<file path="src/rtl/sweep_sequencer_if.sv">
// Control, phase-table and output bundle of the ultrasonic sweep sequencer.
// The master side drives commands and table data; the slave side is the sequencer.
interface sweep_sequencer_if #(
  parameter int unsigned NUM_CH   = 37,
  parameter int unsigned LISTEN_W = 16
);
  logic                  start;
  logic                  abort;
  logic                  loop_en;
  logic [3:0]            num_steps;
  logic [3:0]            burst_len;
  logic [LISTEN_W-1:0]   listen_len;
  logic                  carrier_tick;
  logic [9:0]            tbl_addr;
  logic [3:0]            tbl_data;
  logic [4*NUM_CH-1:0]   shift_bus;
  logic                  burst_en;
  logic                  cap_en;
  logic [3:0]            step_idx;
  logic                  busy;
  logic                  done;

  modport master (
    output start, abort, loop_en, num_steps, burst_len, listen_len, carrier_tick, tbl_data,
    input  tbl_addr, shift_bus, burst_en, cap_en, step_idx, busy, done
  );

  modport slave (
    input  start, abort, loop_en, num_steps, burst_len, listen_len, carrier_tick, tbl_data,
    output tbl_addr, shift_bus, burst_en, cap_en, step_idx, busy, done
  );
endinterface

</file>
<file path="src/rtl/sweep_sequencer.sv">
// Beam-sweep sequencer: per step, loads channel phase shifts from a table, then runs a
// carrier-aligned transmit burst followed by a microphone capture window.
module sweep_sequencer #(
  parameter int unsigned NUM_CH   = 37,
  parameter int unsigned LISTEN_W = 16
) (
  input logic              clk,
  input logic              res_n,
  sweep_sequencer_if.slave bus
);

  typedef enum logic [2:0] {StIdle, StLoad, StArm, StBurst, StListen, StNext} state_e;

  state_e                state_q;
  logic [3:0]            step_q;
  logic [6:0]            load_cnt_q;
  logic [LISTEN_W-1:0]   tick_cnt_q;
  logic [3:0]            num_steps_q;
  logic [3:0]            burst_len_q;
  logic [LISTEN_W-1:0]   listen_len_q;
  logic                  loop_en_q;
  logic [4*NUM_CH-1:0]   shadow_q;
  logic [4*NUM_CH-1:0]   shift_q;
  logic [9:0]            addr_q;
  logic                  burst_q;
  logic                  cap_q;
  logic                  done_q;

  logic [LISTEN_W-1:0]   tick_nxt;
  logic                  burst_hit;
  logic                  listen_hit;
  logic [6:0]            ch_nxt;
  logic                  last_load;
  logic                  more_steps;
  logic                  step_start;
  logic [4*NUM_CH-1:0]   shadow_nxt;

  always_comb begin
    tick_nxt   = tick_cnt_q + LISTEN_W'(1);
    burst_hit  = (tick_nxt == LISTEN_W'(burst_len_q));
    listen_hit = (tick_nxt == listen_len_q);
    ch_nxt     = load_cnt_q + 7'd1;
    last_load  = (load_cnt_q == 7'(NUM_CH));
    more_steps = (step_q < num_steps_q);
    // Table data trails the address by one cycle, so entries shift in from the top and
    // channel 0 lands in the lowest nibble after NUM_CH shifts.
    shadow_nxt = {bus.tbl_data, shadow_q[4*NUM_CH-1:4]};
    // Per-step configuration is latched on every entry into LOAD.
    step_start = !bus.abort &&
                 (((state_q == StIdle) && bus.start) ||
                  ((state_q == StNext) && (more_steps || loop_en_q)));
  end

  always_ff @(posedge clk or negedge res_n) begin
    if (!res_n) begin
      state_q      <= StIdle;
      step_q       <= 4'd0;
      load_cnt_q   <= 7'd0;
      tick_cnt_q   <= '0;
      num_steps_q  <= 4'd0;
      burst_len_q  <= 4'd0;
      listen_len_q <= '0;
      loop_en_q    <= 1'b0;
      shadow_q     <= '0;
      shift_q      <= '0;
      addr_q       <= 10'd0;
      burst_q      <= 1'b0;
      cap_q        <= 1'b0;
      done_q       <= 1'b0;
    end else begin
      done_q <= 1'b0;
      if (step_start) begin
        num_steps_q  <= bus.num_steps;
        burst_len_q  <= bus.burst_len;
        listen_len_q <= bus.listen_len;
        loop_en_q    <= bus.loop_en;
      end
      if (bus.abort) begin
        state_q <= StIdle;
        burst_q <= 1'b0;
        cap_q   <= 1'b0;
        addr_q  <= {step_q, 6'd0};
      end else begin
        unique case (state_q)
          StIdle: begin
            if (bus.start) begin
              state_q    <= StLoad;
              step_q     <= 4'd0;
              addr_q     <= 10'd0;
              load_cnt_q <= 7'd0;
            end
          end
          StLoad: begin
            if (load_cnt_q != 7'd0) shadow_q <= shadow_nxt;
            if (last_load) begin
              shift_q <= shadow_nxt;
              addr_q  <= {step_q, 6'd0};
              state_q <= StArm;
            end else begin
              load_cnt_q <= ch_nxt;
              addr_q     <= {step_q, (ch_nxt < 7'(NUM_CH)) ? ch_nxt[5:0] : 6'd0};
            end
          end
          StArm: begin
            if (bus.carrier_tick) begin
              tick_cnt_q <= '0;
              if (burst_len_q != 4'd0) begin
                burst_q <= 1'b1;
                state_q <= StBurst;
              end else if (listen_len_q != '0) begin
                cap_q   <= 1'b1;
                state_q <= StListen;
              end else begin
                state_q <= StNext;
              end
            end
          end
          StBurst: begin
            if (bus.carrier_tick) begin
              if (burst_hit) begin
                burst_q    <= 1'b0;
                tick_cnt_q <= '0;
                if (listen_len_q != '0) begin
                  cap_q   <= 1'b1;
                  state_q <= StListen;
                end else begin
                  state_q <= StNext;
                end
              end else begin
                tick_cnt_q <= tick_nxt;
              end
            end
          end
          StListen: begin
            if (bus.carrier_tick) begin
              if (listen_hit) begin
                cap_q   <= 1'b0;
                state_q <= StNext;
              end else begin
                tick_cnt_q <= tick_nxt;
              end
            end
          end
          StNext: begin
            load_cnt_q <= 7'd0;
            if (more_steps) begin
              step_q  <= step_q + 4'd1;
              addr_q  <= {step_q + 4'd1, 6'd0};
              state_q <= StLoad;
            end else if (loop_en_q) begin
              step_q  <= 4'd0;
              addr_q  <= 10'd0;
              state_q <= StLoad;
            end else begin
              done_q  <= 1'b1;
              state_q <= StIdle;
            end
          end
          default: state_q <= StIdle;
        endcase
      end
    end
  end

  assign bus.tbl_addr  = addr_q;
  assign bus.shift_bus = shift_q;
  assign bus.burst_en  = burst_q;
  assign bus.cap_en    = cap_q;
  assign bus.step_idx  = step_q;
  assign bus.busy      = (state_q != StIdle);
  assign bus.done      = done_q;

endmodule

</file>
<file path="src/flat_wrapper.sv">
// flat-port wrapper written by rule: the top's interface ports become plain ports
module sweep_sequencer_flat 
#(
  parameter int unsigned NUM_CH   = 37,
  parameter int unsigned LISTEN_W = 16
)
  (clk, res_n, bus_start, bus_abort, bus_loop_en, bus_num_steps, bus_burst_len, bus_listen_len, bus_carrier_tick, bus_tbl_data, bus_tbl_addr, bus_shift_bus, bus_burst_en, bus_cap_en, bus_step_idx, bus_busy, bus_done);
  sweep_sequencer_if #(.NUM_CH(NUM_CH), .LISTEN_W(LISTEN_W)) bus_i ();
  input logic clk;
  input logic res_n;
  input wire logic [$bits(bus_i.start)-1:0] bus_start;
  input wire logic [$bits(bus_i.abort)-1:0] bus_abort;
  input wire logic [$bits(bus_i.loop_en)-1:0] bus_loop_en;
  input wire logic [$bits(bus_i.num_steps)-1:0] bus_num_steps;
  input wire logic [$bits(bus_i.burst_len)-1:0] bus_burst_len;
  input wire logic [$bits(bus_i.listen_len)-1:0] bus_listen_len;
  input wire logic [$bits(bus_i.carrier_tick)-1:0] bus_carrier_tick;
  input wire logic [$bits(bus_i.tbl_data)-1:0] bus_tbl_data;
  output wire logic [$bits(bus_i.tbl_addr)-1:0] bus_tbl_addr;
  output wire logic [$bits(bus_i.shift_bus)-1:0] bus_shift_bus;
  output wire logic [$bits(bus_i.burst_en)-1:0] bus_burst_en;
  output wire logic [$bits(bus_i.cap_en)-1:0] bus_cap_en;
  output wire logic [$bits(bus_i.step_idx)-1:0] bus_step_idx;
  output wire logic [$bits(bus_i.busy)-1:0] bus_busy;
  output wire logic [$bits(bus_i.done)-1:0] bus_done;
  assign bus_i.start = bus_start;
  assign bus_i.abort = bus_abort;
  assign bus_i.loop_en = bus_loop_en;
  assign bus_i.num_steps = bus_num_steps;
  assign bus_i.burst_len = bus_burst_len;
  assign bus_i.listen_len = bus_listen_len;
  assign bus_i.carrier_tick = bus_carrier_tick;
  assign bus_i.tbl_data = bus_tbl_data;
  assign bus_tbl_addr = bus_i.tbl_addr;
  assign bus_shift_bus = bus_i.shift_bus;
  assign bus_burst_en = bus_i.burst_en;
  assign bus_cap_en = bus_i.cap_en;
  assign bus_step_idx = bus_i.step_idx;
  assign bus_busy = bus_i.busy;
  assign bus_done = bus_i.done;
  sweep_sequencer #(.NUM_CH(NUM_CH), .LISTEN_W(LISTEN_W)) u_core (.clk(clk), .res_n(res_n), .bus(bus_i));
endmodule
</file>
<file path="config.mk">
export PLATFORM = asap7
export DESIGN_NAME = sweep_sequencer_flat
export DESIGN_NICKNAME = d
export VERILOG_FILES = /design/src/rtl/sweep_sequencer_if.sv /design/src/rtl/sweep_sequencer.sv /design/src/flat_wrapper.sv
export SDC_FILE = /design/constraint.sdc
export NUM_CORES = 1
export LEC_CHECK = 0
export ABC_CLOCK_PERIOD_IN_PS = 690
export BUFFER_PORTS_ARGS = -buffer_cell BUFx2_ASAP7_75t_R
export CAP_MARGIN = 25
export CORE_UTILIZATION = 50
export CORNER = BC
export CTS_CLUSTER_DIAMETER = 20
export CTS_CLUSTER_SIZE = 10
export DETAILED_ROUTE_END_ITERATION = 16
export PLACE_DENSITY = 0.77
export SLEW_MARGIN = 30
export SYNTH_ARGS = -nofsm -noshare
export SYNTH_HDL_FRONTEND = slang
export SYNTH_SLANG_ARGS = --single-unit
</file>
<file path="constraint.sdc">
# times in ps, capacitances in fF
create_clock -name clk -period 690 [get_ports clk]
set_clock_uncertainty 20 [all_clocks]
set_input_delay 103.5 -clock clk [delete_from_list [all_inputs] [get_ports clk]]
set_output_delay 103.5 -clock clk [all_outputs]
set_load 2 [all_outputs]
</file>
==> impl_results.md, run 1 <==
* Die height at 24.13 um
* Synth Instances at 1570
* Final Critical Period at 431.5 ps
* Normalized max-slew margin at 31.66%
* Via density at 6.851
* Root Buffer: BUFx8
* Synth Register Bits at 360
* Grt ovf at 0
* HPWL Detailed at 3.075 mm
* CTS max path bufs at 3
* Worst r2r src: u_core.tick_cnt_q[1]
* Leak at 158.9 nW
* Total Routing Usage GR at 9.224%
* Tcrit/Tclk final at 62.53%
* CP Launch Point: u_core.tick_cnt_q[1]
* Endpoints failing setup at 0
* Antenna diodes at 0
* RSZ-0062 raised after global routing: no
* Worst Hold Class: primary input to async pin
* Cell variety after synth at 37
* Post_cts resized at 0
* Initial core utilization at 50.71%
* Drt first pass iters at 4
* Setup TNS Final at 0 ps
* Crit path max fanout at 25
* Sequential area share after synthesis at 55.71%
* Largest net degree at the start of global routing at 120
* Core Region at 483.0 um^2
* WL/cell at 1.987 um
* Vias in the first global route at 14240
* Worst setup EP type: flop
* CTS Hold Bufs at 0
* First DRT Iteration DRCs at 348
* Final slew viol count at 0
* Clock Latency Late Sink at 74 ps
* Die Width at 24.13 um
* Reg2Reg Setup Slack at 259 ps
* Compound-cell area share of the yosys netlist at 19.39%
* Adder-cell share of the synthesized area at 0%
* FF-to-FF path depth at 9
* First-pass GRT wire length at 7.191 mm
* Largest family of logic cells by synthesized area: compound AO/OA/AOI/OAI gates
* Post-synthesis simple-gate area fraction at 16.66%
* CTS sink cnt at 360
* Startpoint Class: flop
* Synthesis-to-finish area growth at 17.67%
* Worst slew pin tran at 218.7 ps
* WP data arrival at 473 ps
* Final ANT Viol Nets at 0
* Post-Syn Area at 244.9 um^2
* Routed vias at 15450
* # DRC at 0
* YS warnings at 1
* P per Cell Area at 7528 nW/um^2
* XOR/XNOR share of the synthesized area at 1.708%
* Share of cells above drive strength 1 at 31.20%
* CP endpoint: u_core.tick_cnt_q[6]
* TritonCTS clock tree: done
* Achievable Freq at 2318 MHz
* DIE AREA at 582.4 um^2
* Util after Layout at 59.67%
* FP Rows at 81
* # H-tree levels at 2
* FF-to-FF End: u_core.tick_cnt_q[6]
* Hold Fails Final Rpt at 0
* Io pins at 200
* WL final at 4.481 mm
* Peak supply drop at 4.956 mV
* Setup CP Type: flop to flop
* CP required at 731 ps
* Count of input and output buffers at 199
* Outcome: complete, no violations
* Nets at 2126
* Post-CTS setup buffer count at 0
* Max Cap Viol at 0
* Synthesized area per cell at 0.1560 um^2
* CTS Buf Count at 41
* RD Place Congestion at 0.5596
* Worst-path clk slew at 9 ps
-- critical path: stages (launching register included) --
cell         delay (ps)
DFFASRHQNx1          61
OR4x1                73
OR4x1                61
OR3x2                37
NAND2x1              13
AND4x1               25
AND5x2               32
OAI21x1              38
AND4x1               29
AO221x1              22
-- Yosys cell counts --
master	count	area [um^2]
DFFASRHQNx1	360	136.5
INVx1	201	8.792
OA21x2	186	18.98
NAND2x1	185	16.18
AND2x2	158	13.82
AOI21x1	145	16.91
BUFx2	89	6.488
AO21x1	46	4.024
OR3x1	23	2.012
NOR2x1	21	1.837
AND3x1	19	1.662
XNOR2x2	19	3.047
OAI21x1	18	2.100
AND4x1	16	1.633
AO32x1	13	1.516
OR2x2	10	0.8748
OR4x1	7	0.7144
AO221x1	6	0.8748
OA211x2	6	0.6998
XOR2x2	6	0.9623
AND5x1	4	0.4666
AO22x1	4	0.5249
BUFx6f	4	0.5832
NAND3x1	4	0.6415
OAI22x1	4	0.5832
OA31x2	3	0.6561
NOR3x1	2	0.3208
OA22x2	2	0.2916
AND5x2	1	0.2916
AOI211x1	1	0.1750
AOI22x1	1	0.1458
BUFx3	1	0.08748
OR3x2	1	0.1021
OR3x4	1	0.1312
OR5x1	1	0.1166
TIEHIx1	1	0.04374
XNOR2x1	1	0.1750
-- registers in the layout, indices dropped and copies added (netlist names) --
signal / flops
u_core.load_cnt_q: 7
u_core.tick_cnt_q: 16
u_core.num_steps_q: 4
u_core.bus.burst_en: 1
u_core.burst_len_q: 4
u_core.bus.step_idx: 4
u_core.shadow_q: 144
u_core.bus.shift_bus: 148
u_core.loop_en_q: 1
u_core.bus.tbl_addr: 10
u_core.bus.cap_en: 1
u_core.bus.done: 1
u_core.state_q: 3
u_core.listen_len_q: 16
-- where the power goes --
group	switching, W	internal [W]	total [W]
logic	0.000288	0.000219	0.000507
clock network	0.000320	0.000516	0.000836
registers	0.000111	0.000716	0.000826
total	0.000718	0.00145	0.00217
-- final cells by class --
type,instances,area (um^2)
Tie cell,360,15.75
Fill cell,2399,194.8
Timing Repair Buffer,214,16.74
Tap cell,162,4.724
Clock buffer,41,12.42
Inverter,201,8.792
Sequential cell,360,136.5
Multi-Input combinational cell,914,92.61
Clock inverter,3,0.7290
-- worst min path at each step --
stage                     cells past startpoint                       end
after floorplan                               1    u_core.bus.tbl_addr[4]
final                                         1  u_core.bus.shift_bus[69]
after CTS                                     1    u_core.bus.tbl_addr[4]
after global placement                        1    u_core.bus.tbl_addr[2]
after detailed placement                      1    u_core.bus.tbl_addr[4]
after global routing                          1  u_core.bus.shift_bus[69]
-- metrics by stage --
step | hold slack [ps] | setup slack (ps) | std cells | area, um^2 | total power, W
6_report | 15.32 | 258.5 | 2255 | 288.2 | 0.002170
5_1_grt | 12.55 | 252.5 | 2255 | 288.2 | 0.002237
4_1_cts | 19.02 | 267.7 | 2253 | 287.6 | 0.002172
3_5_place_dp | 18.82 | 272.1 | 2209 | 274.4 | 0.001338
3_3_place_gp | 18.87 | 275.0 | 2209 | 274.4 | 0.001331
2_1_floorplan | 17.39 | 353.3 | 1929 | 260.6 | 0.001282
-- logic make-up after synthesis --
kind of cell	count (synthesis)
buffers and inverters	295
flip-flops	360
XOR/XNOR	26
AND/OR/NAND/NOR	453
AO/OA/AOI/OAI	435
other	1
-- routing by layer --
metal | vias up | track usage [%] | routed length (um)
M7 | - | 0 | 0
M2 | 8687 | 21.68 | 1603
M1 | 5705 | - | -
M4 | 200 | 2.256 | 408
M3 | 857 | 18.94 | 2293
M6 | 0 | 0 | 0
M5 | 0 | 2.611 | 176
-- placed cells by master (no fill, tap or decap), types with 7 or more instances in the layout --
master,count
DFFASRHQNx1,360
AO21x1,45
NAND2x1,185
BUFx16f,38
BUFx2,198
OA21x2,186
AO32x1,13
NOR2x1,21
BUFx3,7
AOI21x1,145
OR2x2,10
AND3x1,18
OR4x1,7
TIEHIx1,360
AND2x2,158
AND4x1,16
XNOR2x2,19
OAI21x1,18
INVx1,201
OR3x1,23
No activity file was read; power rests on OpenSTA's default activity.
==> run 2: changes to the inputs <==
--- a/config.mk
+++ b/config.mk
@@ -5,7 +5,7 @@
 export SDC_FILE = /design/constraint.sdc
 export NUM_CORES = 1
 export LEC_CHECK = 0
-export ABC_CLOCK_PERIOD_IN_PS = 690
+export ABC_CLOCK_PERIOD_IN_PS = 425
 export BUFFER_PORTS_ARGS = -buffer_cell BUFx2_ASAP7_75t_R
 export CAP_MARGIN = 25
 export CORE_UTILIZATION = 50
==> constraint.sdc (replaced) <==
# times in ps, capacitances in fF
create_clock -name clk -period 425 [get_ports clk]
set_clock_uncertainty 20 [all_clocks]
set_input_delay 63.75 -clock clk [delete_from_list [all_inputs] [get_ports clk]]
set_output_delay 63.75 -clock clk [all_outputs]
set_load 2 [all_outputs]
==> impl_results.md, run 2 (synthesized netlist as in run 1, its figures left out) <==
* Largest register FFs at 148 (unchanged)
* Gr busiest metal: M2
* Initial core utilization at 50.71% (unchanged)
* Hold Fails Final Rpt at 0 (unchanged)
* # H-tree levels at 2 (unchanged)
* Grt M2 use at 22.43% (+0.75 points)
* WL final at 4.608 mm (+2.8%)
* Register Area at 136.5 um^2 (unchanged)
* Endpoints failing setup at 0 (unchanged)
* Final slew viol count at 0 (unchanged)
* Routed vias at 16020 (+3.7%)
* CP required at 467 ps (-264 ps)
* Post-CTS setup buffer count at 0 (unchanged)
* Bufs and invs on worst path at 0 (unchanged)
* Setup WS pre-CTS at 37.61 ps (-234.5 ps)
* First-pass GRT wire length at 7.505 mm (+4.4%)
* # DRC at 0 (unchanged)
* HPWL Detailed at 3.217 mm (+4.6%)
* Outcome: complete, no violations
* Area of the multi-input gates at 92.61 um^2 (unchanged)
* Final Critical Period at 400.6 ps (-30.85 ps)
* M4 usage at 2.448% (+0.19 points)
* Via density at 6.860 (+0.13%)
* Normalized max-slew margin at 51.12% (+19 points)
* CTS max path bufs at 3 (unchanged)
* FP Rows at 81 (unchanged)
* Antenna diodes at 0 (unchanged)
* Count of input and output buffers at 199 (unchanged)
* Vias in the first global route at 14900 (+4.7%)
* Worst Hold Class: primary input to async pin
* Tcrit/Tclk final at 94.27% (+32 points)
* Global routing M3 resource utilization at 19.88% (+0.94 points)
* Crit path max fanout at 25 (unchanged)
* Die Width at 24.13 um (unchanged)
* First DRT Iteration DRCs at 375 (+7.8%)
* Final worst slack at 24.36 ps (-234.1 ps)
* TritonCTS clock tree: done
* Cell mode on critical path: OR4x1
* CTS sink cnt at 360 (unchanged)
* CTS Buf Count at 41 (unchanged)
* Nets at 2206 (+3.8%)
* Io pins at 200 (unchanged)
* Worst slew pin tran at 156.4 ps (-62.27 ps)
* Worst-path clk slew at 9 ps (about the same)
* Setup TNS Final at 0 ps (unchanged)
* RD Place Congestion at 0.5648 (+0.93%)
* Largest net degree at the start of global routing at 123 (+2.5%)
* Clock Latency Late Sink at 73 ps (-2 ps)
* Synthesis-to-finish area growth at 20.39%
* Root Buffer: BUFx8
* Setup CP Type: flop to flop
* Util after Layout at 61.05% (+1.4 points)
* Core Region at 483.0 um^2 (unchanged)
* Filler cells at 2287 (-4.7%)
* DIE AREA at 582.4 um^2 (unchanged)
* Critical Path, Cell by Cell: OR4x1, OR4x1, OR3x2, NAND2x1, AND4x1, AND5x2, OAI21x1, AO21x1, AO32x1
* Drt first pass iters at 4 (unchanged)
* Post_cts resized at 0 (unchanged)
* Max Cap Viol at 0 (unchanged)
* WL/cell at 1.973 um (-0.69%)
* Share of cells above drive strength 1 at 33.73% (+2.5 points)
* Leak at 164.0 nW (+3.3%)
* Achievable Freq at 2496 MHz (+7.7%)
* CP peak stage delay at 62 ps (-11 ps)
* P per Cell Area at 12180 nW/um^2 (+62%)
* WP data arrival at 443 ps (-30 ps)
* Startpoint Class: flop
* Peak supply drop at 7.107 mV (+43%)
* Final ANT Viol Nets at 0 (unchanged)
* CTS Hold Bufs at 62 (+62)
* Die height at 24.13 um (unchanged)
* RSZ-0062 raised after global routing: no
* Total Routing Usage GR at 9.584% (+0.36 points)
* Commonest non-fill, non-tap cells in the layout: DFFASRHQNx1 (360), TIEHIx1 (360), BUFx2 (261), INVx1 (201), OA21x2 (186)
* Grt ovf at 0 (unchanged)
* Slowest CP cell: DFFASRHQNx1
* Worst setup EP type: flop
* CP top delay family: simple AND/OR/NAND/NOR gates
run 2: path summary, 6_finish.rpt:
kind | start | end | slack (ps) | cells after the start
min in group clk | bus_abort | u_core.load_cnt_q[4] | 8 | 3
worst max register to register | u_core.tick_cnt_q[1] | u_core.tick_cnt_q[5] | 24 | 9
worst min-delay path | res_n | u_core.bus.shift_bus[61] | 8 | 4
max in group asynchronous | res_n | u_core.bus.done | 238 | 6
worst max-delay path | u_core.tick_cnt_q[1] | u_core.tick_cnt_q[5] | 24 | 9
worst min register to register | u_core.bus.tbl_addr[4] | u_core.bus.tbl_addr[4] | 19 | 1
run 2: tightest hold or removal path: cells and delay by family:
| kind | cells | cell delay [ps] |
|---|---|---|
| buf+inv | 4 | 57 |
run 2: metrics by stage:
step / total power, W / std cells / cell area (um^2) / hold slack (ps)
after floorplan: 0.002081 / 1929 / 260.6 / 17.39
after CTS: 0.003605 / 2333 / 294.5 / 4.473
final: 0.003592 / 2335 / 294.9 / 8.207
after global placement: 0.002201 / 2226 / 276.4 / 18.66
after detailed placement: 0.002215 / 2227 / 276.5 / 18.78
after global routing: 0.003704 / 2335 / 294.9 / 5.847
run 2: report_power, final:
part / switching, W / total [W] / internal (W)
Clock: 0.000521 / 0.00138 / 0.000858
Combinational: 0.000480 / 0.000863 / 0.000383
Sequential: 0.000183 / 0.00135 / 0.00117
Total: 0.00118 / 0.00359 / 0.00241
run 2: area by class of cell:
type	count	share of cell area, %
repair buffers	294	7.836
multi-input cells	914	31.41
clock buffers	42	4.321
tie cells	360	5.340
flip-flops and latches	360	46.28
inverters	201	2.981
clock inverters	2	0.2373
well taps	162	1.602
run 2: metal layers:
layer | wire length [um] | share of wire (%)
M2 | 1641 | 36
M3 | 2350 | 51
M4 | 445 | 9.7
M5 | 170 | 3.7
M6 | 0 | 0
M7 | 0 | 0
==> run 3: changes to the inputs <==
--- a/config.mk
+++ b/config.mk
@@ -10,6 +10,7 @@
 export CAP_MARGIN = 25
 export CORE_UTILIZATION = 50
 export CORNER = BC
+export CTS_BUF_LIST = BUFx4_ASAP7_75t_R BUFx8_ASAP7_75t_R
 export CTS_CLUSTER_DIAMETER = 20
 export CTS_CLUSTER_SIZE = 10
 export DETAILED_ROUTE_END_ITERATION = 16
==> impl_results.md, run 3 (synthesized netlist as in run 1, its figures left out) <==
* Post_cts resized at 0 (unchanged)
* Worst slew pin tran at 202.4 ps (+46.00 ps)
* Final Power at 0.003070 W (-15%)
* Final slew viol count at 0 (unchanged)
* Outcome: complete, no violations
* Root Buffer: BUFx8
* Nets at 2177 (-1.3%)
* Reg2Reg Setup Slack at 28 ps (+4 ps)
* Post-CTS setup buffer count at 0 (unchanged)
* Cell mode on critical path: OR4x1
* Filler cells at 2321 (+1.5%)
* Core Region at 483.0 um^2 (unchanged)
* Setup TNS Final at 0 ps (unchanged)
* CP required at 463 ps (-4 ps)
* Area after DPL at 276.5 um^2 (unchanged)
* Worst r2r src: u_core.tick_cnt_q[1]
* WL final at 4.551 mm (-1.2%)
* Antenna diodes at 0 (unchanged)
* Setup CP Type: flop to flop
* Hold Fails Final Rpt at 0 (unchanged)
* Largest net degree at the start of global routing at 127 (+3.3%)
* Tcrit/Tclk final at 93.39% (-0.88 points)
* Critical Path, Cell by Cell: OR4x1, OR4x1, OR3x2, NAND2x1, AND4x1, AND5x2, OAI21x1, AO21x1, AO32x1
* CTS Buf Count at 41 (unchanged)
* FF-to-FF End: u_core.tick_cnt_q[5]
* Die Width at 24.13 um (unchanged)
* DIE AREA at 582.4 um^2 (unchanged)
* Finished Layout Cells at 2306 (-1.2%)
* Clock Latency Late Sink at 65 ps (-8 ps)
* Max Cap Viol at 0 (unchanged)
* Worst Hold Class: primary input to async pin
* HPWL Detailed at 3.217 mm (unchanged)
* First DRT Iteration DRCs at 335 (-11%)
* Commonest non-fill, non-tap cells in the layout: DFFASRHQNx1 (360), TIEHIx1 (360), BUFx2 (232), INVx1 (201), OA21x2 (186)
* RSZ-0062 raised after global routing: no
* # DRC at 0 (unchanged)
* Synthesis-to-finish area growth at 17.21%
* Vias in the first global route at 14660 (-1.6%)
* Routed vias at 15840 (-1.1%)
* WL/cell at 1.974 um (about the same)
* Placed insts at 2227 (unchanged)
* CTS Hold Bufs at 33 (-47%)
* Leak at 156.0 nW (-4.9%)
* TritonCTS clock tree: done
* CP top delay family: simple AND/OR/NAND/NOR gates
* Io pins at 200 (unchanged)
* Total Routing Usage GR at 9.429% (-0.15 points)
* Crit path max fanout at 25 (unchanged)
* CP peak stage delay at 63 ps (about the same)
* Normalized max-slew margin at 36.75% (-14 points)
* Slowest CP cell: DFFASRHQNx1
* Drt first pass iters at 4 (unchanged)
* Achievable Freq at 2520 MHz (+0.94%)
* Util after Layout at 59.44% (-1.6 points)
* CTS sink cnt at 360 (unchanged)
* Final Critical Period at 396.9 ps (-3.744 ps)
* FP Rows at 81 (unchanged)
* Bufs and invs on worst path at 0 (unchanged)
* Worst-path clk slew at 11 ps (+3 ps)
* Final ANT Viol Nets at 0 (unchanged)
* Peak supply drop at 6.963 mV (-2.0%)
* Endpoints failing setup at 0 (unchanged)
* Count of input and output buffers at 199 (unchanged)
* Startpoint Class: flop
* FF-to-FF path depth at 9 (unchanged)
* Largest register FFs at 148 (unchanged)
* Worst setup EP type: flop
* Final instance area at 287.1 um^2 (-2.6%)
* P per Cell Area at 10690 nW/um^2 (-12%)
* Grt ovf at 0 (unchanged)
* Share of cells above drive strength 1 at 32.84% (-0.90 points)
* WP data arrival at 435 ps (-7 ps)
* Via density at 6.869 (+0.13%)
* First-pass GRT wire length at 7.388 mm (-1.6%)
* Die height at 24.13 um (unchanged)
* RD Place Congestion at 0.5648 (unchanged)
* # H-tree levels at 2 (unchanged)
* Initial core utilization at 50.71% (unchanged)
* CTS max path bufs at 3 (unchanged)
* Worst path depth at 9 (unchanged)
[run 3: cell types whose count changed in the layout (fill, tap and decap cells not counted)]
cell / previous run / this run
INVx3: 0 / 1
BUFx8: 6 / 43
INVx8: 1 / 0
CKINVDCx20: 1 / 0
CKINVDCx6p67: 0 / 1
BUFx2: 261 / 232
BUFx16f: 38 / 1
[run 3: area by class of cell]
cell class / count / area [um^2] / area share, %
inverters: 201 / 8.792 / 3.062
multi-input cells: 914 / 92.61 / 32.26
flip-flops and latches: 360 / 136.5 / 47.53
clock buffers: 42 / 7.348 / 2.559
repair buffers: 265 / 21.00 / 7.313
well taps: 162 / 4.724 / 1.645
clock inverters: 2 / 0.4228 / 0.1473
tie cells: 360 / 15.75 / 5.484
[run 3: worst max path at each step]
stage                         startpoint                    end  slack (ps)
detailed placement  u_core.tick_cnt_q[1]   u_core.tick_cnt_q[1]          38
finish              u_core.tick_cnt_q[1]   u_core.tick_cnt_q[5]          28
CTS                 u_core.tick_cnt_q[1]  u_core.tick_cnt_q[15]          34
floorplan           u_core.tick_cnt_q[0]   u_core.tick_cnt_q[9]          88
global route        u_core.tick_cnt_q[1]   u_core.tick_cnt_q[5]          21
global placement    u_core.tick_cnt_q[1]   u_core.tick_cnt_q[1]          45
[run 3: worst register-to-register path, stage delays in order, from the launching register on]
cell	delay [ps]
DFFASRHQNx1	63
OR4x1	52
OR4x1	54
OR3x2	39
NAND2x1	12
AND4x1	25
AND5x2	32
OAI21x1	41
AO21x1	32
AO32x1	22
[run 3: metrics by stage]
| step | hold WS, ps | setup slack, ps |
|---|---|---|
| final | 4.209 | 28.11 |
| after detailed placement | 18.78 | 37.61 |
| after floorplan | 17.39 | 88.26 |
| after CTS | 0.1290 | 33.66 |
| after global placement | 18.66 | 44.91 |
| after global routing | 0.5172 | 20.97 |
[run 3: routing by layer]
layer	track usage, %	wire length [um]	vias up
M1	-	-	5805
M2	22.13	1621	8913
M3	19.57	2329	930
M4	2.580	449	191
M5	2.170	150	0
M6	0	0	0
M7	0	0	-
[run 3: report_power, final]
group	switching, W	total [W]	leakage, nW	internal (W)
sequential	0.000183	0.00134	40.8	0.00116
combinational	0.000479	0.000857	109	0.000378
clock	0.000419	0.000868	6.56	0.000449
